## config.mk

```make
export PLATFORM = asap7
export DESIGN_NAME = cluster_merge_n
export DESIGN_NICKNAME = d
export VERILOG_FILES = /design/src/rtl/cluster_merge_n.sv
export SDC_FILE = /design/constraint.sdc
export NUM_CORES = 1
export LEC_CHECK = 0
export ABC_AREA = 1
export BUFFER_PORTS_ARGS = -buffer_cell BUFx3_ASAP7_75t_R
export CORE_ASPECT_RATIO = 0.75
export CORE_UTILIZATION = 35
export CORNER = BC
export CTS_BUF_LIST = BUFx8_ASAP7_75t_R
export DETAILED_ROUTE_END_ITERATION = 12
export SYNTH_ARGS = -nofsm -noshare
export SYNTH_HDL_FRONTEND = slang
export SYNTH_SLANG_ARGS = --single-unit
export TNS_END_PERCENT = 10
```

## constraint.sdc

```tcl
# times in ps, capacitances in fF
create_clock -name clock4x -period 890 [get_ports clock4x]
set_clock_uncertainty 5 [all_clocks]
set_input_delay 178 -clock clock4x [delete_from_list [all_inputs] [get_ports clock4x]]
set_output_delay 178 -clock clock4x [all_outputs]
set_load 1 [all_outputs]
```

## src/rtl/cluster_merge_n.sv

```systemverilog
// Merges two presorted halves of cluster slots into one ascending list using a
// registered Batcher odd-even merge, keeping the lowest MXOUT slots and tracking overflow.
module cluster_merge_n #(
    parameter int MXIN      = 16,
    parameter int MXOUT     = 8,
    parameter int MXADRBITS = 11,
    parameter int MXCNTBITS = 3
) (
    input  logic                       clock4x,
    input  logic                       reset_n,
    input  logic                       valid_in,
    input  logic [MXIN*MXADRBITS-1:0]  adr_in,
    input  logic [MXIN*MXCNTBITS-1:0]  cnt_in,
    input  logic [MXIN-1:0]            vpfs,
    input  logic                       clear_cnt,
    output logic                       valid_out,
    output logic [MXOUT*MXADRBITS-1:0] adr_out,
    output logic [MXOUT*MXCNTBITS-1:0] cnt_out,
    output logic [MXOUT-1:0]           vpf_out,
    output logic                       overflow,
    output logic [15:0]                overflow_cnt
);

    localparam int LAT = $clog2(MXIN);
    localparam int PCW = $clog2(MXIN + 1);

    logic [MXADRBITS-1:0] r_adr [LAT][MXIN];
    logic [MXCNTBITS-1:0] r_cnt [LAT][MXIN];
    logic [MXIN-1:0]      r_vpf [LAT];
    logic [LAT-1:0]       r_valid;
    logic [LAT-1:0]       r_ovf;
    logic [15:0]          r_ovf_cnt;

    logic [MXADRBITS-1:0] w_src_adr [LAT][MXIN];
    logic [MXCNTBITS-1:0] w_src_cnt [LAT][MXIN];
    logic [MXIN-1:0]      w_src_vpf [LAT];
    logic [MXADRBITS-1:0] w_nxt_adr [LAT][MXIN];
    logic [MXCNTBITS-1:0] w_nxt_cnt [LAT][MXIN];
    logic [MXIN-1:0]      w_nxt_vpf [LAT];
    logic [PCW-1:0]       w_popcnt;
    logic                 w_ovf;

    // Invalid slots carry the largest possible key so they always settle at the top.
    function automatic logic key_gt(input logic va, input logic [MXADRBITS-1:0] aa,
                                    input logic vb, input logic [MXADRBITS-1:0] ab);
        return {~va, aa} > {~vb, ab};
    endfunction

    always_comb begin
        for (int i = 0; i < MXIN; i++) begin
            w_src_vpf[0][i] = vpfs[i];
            w_src_adr[0][i] = vpfs[i] ? adr_in[i*MXADRBITS +: MXADRBITS] : '1;
            w_src_cnt[0][i] = vpfs[i] ? cnt_in[i*MXCNTBITS +: MXCNTBITS] : '0;
        end
        for (int l = 1; l < LAT; l++) begin
            w_src_vpf[l] = r_vpf[l-1];
            for (int i = 0; i < MXIN; i++) begin
                w_src_adr[l][i] = r_adr[l-1][i];
                w_src_cnt[l][i] = r_cnt[l-1][i];
            end
        end
    end

    // Layer l compares slots k apart (k = MXIN/2 >> l); later layers skip the outer k slots.
    always_comb begin
        for (int l = 0; l < LAT; l++) begin
            w_nxt_vpf[l] = w_src_vpf[l];
            for (int i = 0; i < MXIN; i++) begin
                int  k;
                int  o;
                int  p;
                logic lower;
                logic swap;
                k = (MXIN / 2) >> l;
                o = (l == 0) ? 0 : k;
                p = i;
                lower = 1'b0;
                swap = 1'b0;
                w_nxt_adr[l][i] = w_src_adr[l][i];
                w_nxt_cnt[l][i] = w_src_cnt[l][i];
                if (i >= o && i < MXIN - o) begin
                    lower = ((i - o) % (2 * k)) < k;
                    p = lower ? i + k : i - k;
                    swap = lower ? key_gt(w_src_vpf[l][i], w_src_adr[l][i], w_src_vpf[l][p], w_src_adr[l][p])
                                 : key_gt(w_src_vpf[l][p], w_src_adr[l][p], w_src_vpf[l][i], w_src_adr[l][i]);
                    if (swap) begin
                        w_nxt_adr[l][i] = w_src_adr[l][p];
                        w_nxt_cnt[l][i] = w_src_cnt[l][p];
                        w_nxt_vpf[l][i] = w_src_vpf[l][p];
                    end
                end
            end
        end
    end

    always_comb begin
        w_popcnt = '0;
        for (int i = 0; i < MXIN; i++) begin
            w_popcnt = w_popcnt + PCW'(vpfs[i]);
        end
        w_ovf = valid_in && (w_popcnt > PCW'(MXOUT));
    end

    always_ff @(posedge clock4x or negedge reset_n) begin
        if (!reset_n) begin
            for (int l = 0; l < LAT; l++) begin
                r_vpf[l] <= '0;
                for (int i = 0; i < MXIN; i++) begin
                    r_adr[l][i] <= '1;
                    r_cnt[l][i] <= '0;
                end
            end
            r_valid <= '0;
            r_ovf   <= '0;
        end else begin
            for (int l = 0; l < LAT; l++) begin
                r_vpf[l] <= w_nxt_vpf[l];
                for (int i = 0; i < MXIN; i++) begin
                    r_adr[l][i] <= w_nxt_adr[l][i];
                    r_cnt[l][i] <= w_nxt_cnt[l][i];
                end
            end
            r_valid <= {r_valid[LAT-2:0], valid_in};
            r_ovf   <= {r_ovf[LAT-2:0], w_ovf};
        end
    end

    always_ff @(posedge clock4x or negedge reset_n) begin
        if (!reset_n) begin
            r_ovf_cnt <= '0;
        end else if (clear_cnt) begin
            r_ovf_cnt <= '0;
        end else if (r_valid[LAT-1] && r_ovf[LAT-1] && r_ovf_cnt != 16'hFFFF) begin
            r_ovf_cnt <= r_ovf_cnt + 16'd1;
        end
    end

    always_comb begin
        for (int j = 0; j < MXOUT; j++) begin
            adr_out[j*MXADRBITS +: MXADRBITS] = r_adr[LAT-1][j];
            cnt_out[j*MXCNTBITS +: MXCNTBITS] = r_cnt[LAT-1][j];
            vpf_out[j]                        = r_vpf[LAT-1][j];
        end
    end

    assign valid_out    = r_valid[LAT-1];
    assign overflow     = r_ovf[LAT-1];
    assign overflow_cnt = r_ovf_cnt;

endmodule

```

Word level (Yosys, flattened, before mapping)
Cells that the tools add are included.
{ "op_classes": {"addsub": 16, "order_cmp": 23, "n_eq_ne": 1, "muxes": 144, "bitwise_logic": 44, "n_reduce_logical": 4} }
{ "op_table": {"columns": ["op", "n"], "rows": [
  ["11-bit 2-to-1 mux", 52],
  ["12-bit > comparator", 22],
  ["3-bit 2-to-1 mux", 48],
  ["5-bit by 1-bit adder with 5-bit output", 11],
  ["1-bit inverter", 44],
  ["1-bit 2-to-1 mux", 42],
  ["16-bit 2-to-1 mux", 2],
  ["16-bit by 1-bit adder with 16-bit output (second input constant)", 1],
  ["16-bit != test (second input constant)", 1],
  ["4-bit by 1-bit adder with 5-bit output", 1],
  ["5-bit by 4-bit > comparator with 1-bit output (second input constant)", 1],
  ["3-bit by 1-bit adder with 4-bit output", 1],
  ["2-bit by 1-bit adder with 3-bit output", 1],
  ["1-bit logical AND", 3],
  ["1-bit by 1-bit adder with 2-bit output", 1],
  ["2-bit nonzero test", 1]
]} }
{ "word_totals": {"register_bits": 689, "in_bits": 244, "out_inout_bits": 138, "elab_cells": 323} }

Longest topological paths before layout
Gate-level depths: netlist of run 1.
{ "logic_depth": {"ltp_word": 17, "ltp_mapped": 15, "mapped_depth_nobuf": 13} }

Least setup slack after synthesis of run 1
Ideal clock, no wire load.
{ "synth_path": {"path_kind": "in2reg", "from": "in vpfs[7]", "to": "reg r_ovf[0]", "setup_time_ps": 14.6, "t_arrival_ps": 428.7, "t_required_ps": 870.4, "path_slack_ps": 441.6, "cell_stages": 10, "n_path_buf": 0, "path_cell_list": "FAx1 FAx1 INVx1 FAx1 INVx1 FAx1 AND2x2 MAJx2 OA22x2 OA21x2"} }
{ "synth_via": {"elab_chain_cells": 11} }
{ "synth_rtl": {"columns": ["item", "line_no", "text"], "rows": [
  ["from (decl)", "14", "input logic [MXIN-1:0] vpfs,"],
  ["5-bit by 1-bit adder with 5-bit output (9 in series)", "99", "w_popcnt = w_popcnt + PCW'(vpfs[i]);"],
  ["5-bit by 4-bit > comparator with 1-bit output", "101", "w_ovf = valid_in && (w_popcnt > PCW'(MXOUT));"],
  ["1-bit logical AND", "101", null],
  ["via w_ovf", "41", "logic w_ovf;"],
  ["to (signal assigned)", "124", "r_ovf <= {r_ovf[LAT-2:0], w_ovf};"],
  ["to (decl)", "31", "logic [LAT-1:0] r_ovf;"]
]} }
The timed path passes the listed nets, and every way through them passes these cells.
A chain may end at the register's enable or synchronous reset.

==> results_dict.tcl, run 1 <==
set metrics [dict create \
    critical_path_required_ps 940 \
    status "finished, final reports clean" \
    r2r_end "r_adr[478]$_DFF_PN1_" \
    max-clock-path-buffers 3 \
    cts_inserted_buffers 72 \
    min_delay_worst_endpoint "r_valid[3]$_DFF_PN0_" \
    cts_htree_levels 3 \
    grt_pass1_wl_um 16400 \
    ir_worst_vdd_mv 3.34 \
    worstPathCellList "BUFx3 > INVx3 > OR2x6 > XNOR2x1 > AND3x1 > AND3x1 > NAND3x1 > AOI21x1 > OAI21x1 > NAND2x2 > NOR2x1 > NOR2x1" \
    critPathLaunchType "primary input" \
    wl_um 11100 \
    cp_max_fo 27 \
    cts_tree "built" \
    synth_seq_area_share 0.472 \
    critPathSlowestCell "NAND2x2" \
    core_um2 1390 \
    syn-mean-instance-area_um2 0.137 \
    dieHeight_um 34.4 \
    rsz0062_at_grt "no" \
    die_x_um 45.2 \
    critical-path-max-stage-delay_ps 116 \
    hold_viol 0 \
    drc_errors 0 \
    gp_congestion 0.585 \
    layout-drive-gt1-share 0.209 \
    critPathTopFamily "simple AND/OR/NAND/NOR gates" \
    finalCritPeriodShare 0.597 \
    floorplan.initialDensity 0.353 \
    p_per_area_nw_per_um2 6440 \
    leakage_nw 270 \
    fp-row-count 119 \
    min_from "r_valid[2]$_DFF_PN0_" \
    n_antenna_cell 0 \
    synth_cell_types 49 \
    syn_inst 3582 \
    nets 4679 \
    clockRootBuffer "BUFx8" \
    hpwl_um 9050 \
    clock_latency_ps 73 \
    layout_commonest_cell "INVx1" \
    holdPathStages 1 \
    netlist_area_um2 489 \
    wl_per_cell_um 2.33 \
    holdWs_ps 22.1 \
    yosysWarnings 1 \
    crit_path_end_kind "register" \
    finalCriticalPeriod_ps 531 \
    tns_ps 0 \
    slew_headroom 0.0859 \
    worst-path-buf-inv 2 \
    place_inst 4649 \
    drt_iter0_markers 618 \
    io_buffers 381 \
    critPathKind "primary input to register" \
    syn_to_final_growth_pct 14.4 \
    drtAntennaViolNets 0 \
    r2r.worst_path.cells 9 \
    first_pass_iters 6 \
    tightest_slew_ps 293 \
    cts_hold_buf 0 \
    via_count 31800 \
    pin_count 382 \
    cap_violations 0 \
    final_cell_mix "730 x INVx1, 609 x DFFASRHQNx1, 609 x TIEHIx1, 501 x NAND2x1, 391 x BUFx3" \
    post-route-util 0.404 \
    post-cts-setup-buffers 0 \
    cts_sinks 609 \
    track_usage 0.0852 \
    fmax_mhz 1880 \
    die_area_um2 1550 \
    setup_viol 0 \
    hold_class "register to register" \
    viasPerCell 6.66 \
    grt_overflow_total 0 \
    yosys_register_bits 609 \
    slew_viol_final 0 \
    multi_input_area_um2 207 \
    reg2reg_from "r_vpf[52]$_DFF_PN0_" \
    cts_resized 0 \
    grt_max_degree 128 \
    fillers 6966 \
    clk_pin_slew_ps 12 \
    grt_pass1_vias 27700 \
    final_cells 4775 \
    seq_area_um2 231 \
    r2r_setup_slack_ps 505 \
    critical_path_arrival_ps 581 \
]
-- metrics by stage --
| step | cell area [µm²] | power [mW] | setup WS [ps] |
|---|---|---|---|
| floorplan | 516 | 2.53 | 442 |
| finish | 560 | 3.61 | 359 |
| detailed placement | 542 | 2.80 | 300 |
| global placement | 541 | 2.79 | 299 |
| CTS | 560 | 3.63 | 379 |
| global route | 560 | 3.75 | 352 |
-- registers in the layout (all words and copies together), names as in the netlist --
register and count:
r_vpf 31, overflow_cnt 16, r_ovf 4, r_cnt 93, adr_out 88, r_valid 4, r_adr 341, cnt_out 24
vpf_out 8
-- cell usage after synthesis (all sizes together) --
master / n / area share
XOR2: 16 / 0.0053
TIEHI: 1 / 0.000089
AND4: 15 / 0.0031
OA211: 21 / 0.0050
AOI21: 97 / 0.023
OA22: 3 / 0.00089
INV: 735 / 0.067
OAI21: 285 / 0.068
AOI22: 34 / 0.010
OR5: 4 / 0.00095
OR4: 11 / 0.0023
AOI221: 4 / 0.0017
OA21: 115 / 0.024
AND3: 89 / 0.016
BUF: 238 / 0.038
AO32: 5 / 0.0012
AOI211: 6 / 0.0021
AND5: 7 / 0.0017
OR3: 2 / 0.00036
AND2: 57 / 0.010
OAI22: 2 / 0.00060
NAND2: 522 / 0.096
AO21: 170 / 0.030
OR2: 67 / 0.012
FA: 9 / 0.0038
NAND3: 39 / 0.013
NOR2: 293 / 0.054
MAJ: 47 / 0.013
XNOR2: 43 / 0.014
DFFASRHQN: 609 / 0.47
AO22: 22 / 0.0059
AO221: 6 / 0.0018
NOR3: 8 / 0.0029
-- how the worst max path moves through the flow --
stage / start / end / slack (ps) / cells past startpoint
after floorplan: vpfs[7] / r_ovf[0]$_DFF_PN0_ / 442 / 10
after global placement: vpfs[0] / r_cnt[191]$_DFF_PN0_ / 299 / 12
after detailed placement: vpfs[0] / r_adr[693]$_DFF_PN1_ / 300 / 12
after CTS: vpfs[0] / r_adr[693]$_DFF_PN1_ / 379 / 12
after global routing: vpfs[0] / r_adr[693]$_DFF_PN1_ / 352 / 12
final: vpfs[0] / r_adr[693]$_DFF_PN1_ / 359 / 12
-- area by class of cell --
| class | instances | share of cell area |
|---|---|---|
| Clock buffer | 87 | 0.0272 |
| Clock inverter | 38 | 0.00466 |
| Inverter | 735 | 0.0584 |
| Multi-Input combinational cell | 1999 | 0.370 |
| Sequential cell | 609 | 0.412 |
| Tap cell | 298 | 0.0155 |
| Tie cell | 609 | 0.0476 |
| Timing Repair Buffer | 400 | 0.0641 |
-- metal layers --
layer	routed length, µm	vias to the layer above	GRT usage
M1	-	12000	-
M2	4680	17800	0.222
M3	4940	1615	0.153
M4	1010	379	0.0229
M5	494	0	0.0247
M6	0	0	0
M7	0	-	0
-- power breakdown --
part / internal (mW) / switching, mW
clock network: 0.455 / 0.383
registers: 1.27 / 0.193
logic: 0.575 / 0.732
total: 2.30 / 1.31
-- cells by family after synthesis --
kind of cell	after synthesis	synth area share
buf+inv	973	0.105
fa+ha+maj	56	0.0164
simple gates	1114	0.213
flops	609	0.472
xor+xnor	59	0.0194
compound gates	770	0.175
other cells	1	0.0000894
(Power assumes the default switching activity.)
==> run 2, diff against run 1 <==
==> constraint.sdc (replaced) <==
# times in ps, capacitances in fF
create_clock -name clock4x -period 480 [get_ports clock4x]
set_clock_uncertainty 5 [all_clocks]
set_input_delay 96 -clock clock4x [delete_from_list [all_inputs] [get_ports clock4x]]
set_output_delay 96 -clock clock4x [all_outputs]
set_load 1 [all_outputs]
==> run 2 against run 1 <==
Against the previous run: combinational power rose by 85%; cell count rose by 0.59%; largest cell class unchanged; highest routed layer is now M7; design area rose by 0.37%; critical path type is now register to register; critical endpoint is now r_adr[429]$_DFF_PN1_; sequential share of layout area fell by 0.15 points.
==> results_dict.tcl, run 2 (synthesized netlist as in run 1, its figures left out) <==
set metrics [dict create \
    route.m3.wl_um 4970 \
    layout-drive-gt1-share 0.212 \
    nets 4704 \
    cts_htree_levels 3 \
    slew_viol_final 0 \
    largest_register_ffs 341 \
    fillers 6969 \
    grt_pass1_wl_um 16600 \
    max-clock-path-buffers 3 \
    via_count 31800 \
    final_cell_mix "739 x INVx1, 609 x DFFASRHQNx1, 609 x TIEHIx1, 501 x NAND2x1, 409 x BUFx3" \
    gr-usage-m3 0.154 \
    floorplan.initialDensity 0.353 \
    tns_ps 0 \
    crit_path_end_kind "register" \
    die_x_um 45.2 \
    pwr-share-seq 0.405 \
    combinationalPowerShare 0.363 \
    regMostFlops "r_adr" \
    busiest_layer "M2" \
    grt_util_m4 0.0232 \
    p_int_mw 4.26 \
    dieHeight_um 34.4 \
    ir_worst_vdd_mv 5.52 \
    cts_inserted_buffers 73 \
    slew_headroom 0.212 \
    track_usage 0.0859 \
    critical_path_required_ps 531 \
    post-route-util 0.405 \
    design_area_um2 562 \
    cts_tree "built" \
    rsz0062_at_grt "no" \
    critical_path_arrival_ps 410 \
    syn_to_final_growth_pct 14.8 \
    r2r_setup_slack_ps 121 \
    setup_viol 0 \
    cts_resized 0 \
    power_mw 6.68 \
    grt_pass1_vias 27800 \
    critPathLaunchType "register" \
    die_area_um2 1550 \
    io_buffers 381 \
    drc_errors 0 \
    leakage_nw 271 \
    drt_iter0_markers 786 \
    hpwl_um 9150 \
    finalCritPeriodShare 0.748 \
    hold_viol 0 \
    grt_overflow_total 0 \
    wl_per_cell_um 2.32 \
    place_area_um2 544 \
    clkPwrFrac 0.232 \
    p_per_area_nw_per_um2 11900 \
    hold_class "primary input to register" \
    m4WireLength_um 939 \
    cts_hold_buf 0 \
    wl_um 11200 \
    cp_max_fo 15 \
    n_antenna_cell 0 \
    fmax_mhz 2780 \
    tightest_slew_ps 252 \
    clock_latency_ps 74 \
    finalCriticalPeriod_ps 359 \
    clk_pin_slew_ps 13 \
    first_pass_iters 6 \
    drtAntennaViolNets 0 \
    wl_m2_um 4750 \
    gp_congestion 0.572 \
    clockRootBuffer "BUFx8" \
    core_um2 1390 \
    layout_commonest_cell "INVx1" \
    status "finished, final reports clean" \
    grt_max_degree 67 \
    holdWs_ps 20.3 \
    critPathKind "register to register" \
    switching_share 0.363 \
    post-cts-setup-buffers 0 \
    power.switching_mw 2.42 \
    pin_count 382 \
    cap_violations 0 \
    fp-row-count 119 \
    viasPerCell 6.62 \
    m2_usage 0.224 \
    cts_sinks 609 \
]
## run 2: cell type report
class                      instances  area [µm²]  share of cell area
sequential                       609         231               0.411
multi-input combinational       1999         207               0.369
timing repair buffer             424        38.2              0.0680
inverter                         735        32.7              0.0581
tie                              609        26.6              0.0474
clock buffer                      87        15.2              0.0271
tap                              298        8.69              0.0155
clock inverter                    42        2.36             0.00420
## run 2: final timing paths
path	end	cells past startpoint	start
min in group asynchronous	r_cnt[90]$_DFF_PN0_	1	reset_n
hold reg to reg	r_adr[350]$_DFF_PN1_	1	r_adr[526]$_DFF_PN1_
setup reg to reg	r_adr[429]$_DFF_PN1_	9	r_vpf[52]$_DFF_PN0_
hold / removal	r_valid[0]$_DFF_PN0_	1	valid_in
max in group asynchronous	r_adr[591]$_DFF_PN1_	2	reset_n
setup / recovery	r_adr[429]$_DFF_PN1_	9	r_vpf[52]$_DFF_PN0_
## run 2: per-stage QoR
step	std cells	worst slack [ps]
floorplan	4190	114
global placement	4672	61.7
detailed placement	4674	60.7
CTS	4803	123
global route	4803	110
finish	4803	121
## run 2: layer usage
metal	up-vias	share of wire
M1	12100	-
M2	17700	0.43
M3	1636	0.45
M4	389	0.084
M5	2	0.045
M6	2	0
M7	-	0.000090
## run 2: worst max-delay path, cell delays in order, from the launching register on
cell and delay, ps:
DFFASRHQNx1 57, XNOR2x2 27, AND3x1 19, AND5x1 32, NAND3x1 13, OR4x1 54, NAND2x1 65, BUFx3 40
NAND2x1 13, OAI21x1 8
## run 2: power by group through the flow
| stage | sequential [mW] | clock [mW] | combinational (mW) |
|---|---|---|---|
| after floorplan | 2.66 | 0 | 2.03 |
| after global placement | 2.75 | 0 | 2.42 |
| after detailed placement | 2.75 | 0 | 2.44 |
| after CTS | 2.72 | 1.57 | 2.44 |
| after global routing | 2.74 | 1.64 | 2.57 |
| final | 2.71 | 1.55 | 2.42 |
==> run 3, diff against run 2 <==
--- a/config.mk
+++ b/config.mk
@@ -5,7 +5,7 @@
 export SDC_FILE = /design/constraint.sdc
 export NUM_CORES = 1
 export LEC_CHECK = 0
-export ABC_AREA = 1
+export ABC_AREA = 0
 export BUFFER_PORTS_ARGS = -buffer_cell BUFx3_ASAP7_75t_R
 export CORE_ASPECT_RATIO = 0.75
 export CORE_UTILIZATION = 35
==> constraint.sdc (replaced) <==
# times in ps, capacitances in fF
create_clock -name clock4x -period 360 [get_ports clock4x]
set_clock_uncertainty 5 [all_clocks]
set_input_delay 72 -clock clock4x [delete_from_list [all_inputs] [get_ports clock4x]]
set_output_delay 72 -clock clock4x [all_outputs]
set_load 1 [all_outputs]
==> run 3 against run 2 <==
Against the previous run: power up 21%; cell count down 6.4%; sequential power up 24%; first-iteration DRC count up 12%; critical path type is now primary input to register.
==> results_dict.tcl, run 3 <==
set metrics [dict create \
    status "finished, final reports clean" \
    fillers 6605 \
    r2r_setup_slack_ps 46 \
    tns_ps 0 \
    grt_max_degree 82 \
    hold_viol 0 \
    track_usage 0.0890 \
    syn_inst 3246 \
    synthTopCellsByArea "DFFASRHQNx1 49%, OA21x2 7.5%, INVx1 5.6%" \
    cts_resized 0 \
    critical_path_arrival_ps 371 \
    critical_path_required_ps 410 \
    multi_input_area_um2 193 \
    yosysTopAreaCellShare 0.493 \
    finalCritPeriodShare 0.891 \
    wl_um 11300 \
    via_count 31800 \
    critPathKind "primary input to register" \
    seq_area_um2 231 \
    synth_cell_types 48 \
    wl_per_cell_um 2.51 \
    critPathTopFamily "adder cells" \
    critPathSlowestCell "FAx1" \
    cap_violations 0 \
    clock_latency_ps 72 \
    leakage_nw 273 \
    yosysWarnings 1 \
    pwr-share-seq 0.414 \
    regMostFlops "r_adr" \
    cts_sinks 609 \
    r2r.worst_path.cells 8 \
    layout_commonest_cell "INVx1" \
    pin_count 382 \
    fmax_mhz 3120 \
    n_antenna_cell 0 \
    drtAntennaViolNets 0 \
    critPathLaunchType "primary input" \
    ys_async_sr_fraction 1.00 \
    crit_path_end_kind "register" \
    yosysMostFrequentCell "DFFASRHQNx1" \
    slew_headroom 0.201 \
    place_area_um2 526 \
    core_um2 1330 \
    gp_congestion 0.610 \
    combinationalPowerShare 0.338 \
    p_per_area_nw_per_um2 14900 \
    clk_pin_slew_ps 11 \
    slew_viol_final 0 \
    crit_cells 11 \
    switching_share 0.323 \
    grt_pass1_vias 27300 \
    ir_worst_vdd_mv 5.81 \
    hold_class "primary input to asynchronous set/reset pin" \
    syn_to_final_growth_pct 16.3 \
    first_pass_iters 5 \
    clockRootBuffer "BUFx8" \
    drt_iter0_markers 880 \
    cp_max_fo 2 \
    grt_pass1_wl_um 16500 \
    fp-row-count 117 \
    die_x_um 44.2 \
    critical-path-max-stage-delay_ps 65 \
    die_area_um2 1490 \
    synth_flop_cell "DFFASRHQNx1" \
    hpwl_um 9120 \
    max-clock-path-buffers 3 \
    drc_errors 0 \
    post-cts-setup-buffers 0 \
    p_int_mw 5.50 \
    grt_overflow_total 0 \
    cts_htree_levels 3 \
    dieHeight_um 33.7 \
    netlist_area_um2 469 \
    syn-mean-instance-area_um2 0.144 \
    cts_inserted_buffers 73 \
    nets 4410 \
    synth_top_cell_by_area "DFFASRHQNx1" \
    yosys-top-cells-count "609 x DFFASRHQNx1, 598 x INVx1, 343 x OA21x2, 237 x NAND2x1, 225 x BUFx2" \
    design_area_um2 545 \
    rsz0062_at_grt "no" \
    tightest_slew_ps 256 \
    cts_tree "built" \
    layout-drive-gt1-share 0.332 \
    synth_seq_area_share 0.493 \
    final_cell_mix "618 x INVx1, 609 x DFFASRHQNx1, 609 x TIEHIx1, 437 x BUFx3, 343 x OA21x2" \
    io_buffers 381 \
    worst-path-buf-inv 3 \
    floorplan.initialDensity 0.352 \
    worstPathCellList "BUFx3 > FAx1 > FAx1 > INVx1 > FAx1 > INVx1 > FAx1 > OA21x2 > OA21x2 > OA21x2 > OA21x2" \
    finalCriticalPeriod_ps 321 \
    power.switching_mw 2.62 \
    largest_register_ffs 341 \
    viasPerCell 7.07 \
    yosys_register_bits 609 \
    setup_viol 0 \
    clkPwrFrac 0.248 \
]
==> run 3: cell count changes after synthesis, moves of 29 or more <==
cell	before	now
OAI21x1	285	23
NOR2x1	276	48
OR3x1	2	102
OA21x2	115	343
AOI21x1	97	152
OA22x2	3	52
OA211x2	21	65
NAND3x1	38	3
XNOR2x2	41	82
AND2x2	57	127
NAND2x1	502	237
AO221x1	6	35
INVx1	715	598
==> run 3: area by class of cell <==
| class | count | share of cell area |
|---|---|---|
| Sequential cell | 609 | 0.424 |
| Multi-Input combinational cell | 1787 | 0.354 |
| Timing Repair Buffer | 473 | 0.0778 |
| Tie cell | 609 | 0.0489 |
| Inverter | 604 | 0.0487 |
| Clock buffer | 85 | 0.0273 |
| Tap cell | 293 | 0.0157 |
| Clock inverter | 38 | 0.00428 |
==> run 3: cells by family after synthesis <==
kind of cell / after synthesis / share of synthesized area
compound gates: 908 / 0.219
buf+inv: 849 / 0.0959
simple gates: 702 / 0.134
flops: 609 / 0.493
xor+xnor: 111 / 0.0380
fa+ha+maj: 66 / 0.0199
other cells: 1 / 0.0000934
==> run 3: power groups by stage <==
stage | sequential [mW] | clock, mW | combinational, mW
2_1_floorplan | 3.31 | 0 | 2.24
3_3_place_gp | 3.41 | 0 | 2.73
3_5_place_dp | 3.42 | 0 | 2.75
4_1_cts | 3.37 | 2.04 | 2.76
5_1_grt | 3.39 | 2.13 | 2.89
6_report | 3.36 | 2.01 | 2.74
==> run 3: stage by stage <==
stage	setup slack [ps]	hold WS, ps	cells	util	power, mW
2_1_floorplan	24.5	25.8	3854	-	5.55
3_3_place_gp	-38.6	25.9	4357	0.395	6.14
3_5_place_dp	-33.9	26.1	4358	0.395	6.17
4_1_cts	45.0	0.334	4498	0.409	8.17
5_1_grt	32.5	1.34	4498	0.409	8.41
6_report	39.1	3.93	4498	0.409	8.12
==> run 3: routing by layer <==
layer | track usage | vias up | wire, µm
M7 | 0 | - | 0
M6 | 0 | 0 | 0
M5 | 0.0334 | 8 | 656
M4 | 0.0211 | 422 | 979
M3 | 0.157 | 1779 | 4970
M2 | 0.230 | 17900 | 4670
M1 | - | 11700 | -
==> run 3: worst register-to-register path: cells and delay by family (launching register included) <==
kind                   cells  stage delay, ps
flip-flops                 1              58
AO/OA/AOI/OAI              5             135
buffers and inverters      1              23
AND/OR/NAND/NOR            1              47
XOR/XNOR                   1              30
==> run 3: repair_timing <==
action,CTS,global route
endpoints found under the hold margin,12,0
setup endpoints to repair,0,0
hold buffers,17,0
==> run 3: path summary, 6_finish.rpt <==
| check | endpoint | from |
|---|---|---|
| setup / recovery | r_ovf[0]$_DFF_PN0_ | vpfs[9] |
| hold / removal | overflow_cnt[7]$_DFFE_PN0P_ | reset_n |
| setup reg to reg | r_adr[435]$_DFF_PN1_ | r_vpf[52]$_DFF_PN0_ |
| hold reg to reg | r_cnt[95]$_DFF_PN0_ | r_cnt[143]$_DFF_PN0_ |
| max in group asynchronous | r_adr[581]$_DFF_PN1_ | reset_n |
| min in group clock4x | r_valid[0]$_DFF_PN0_ | valid_in |
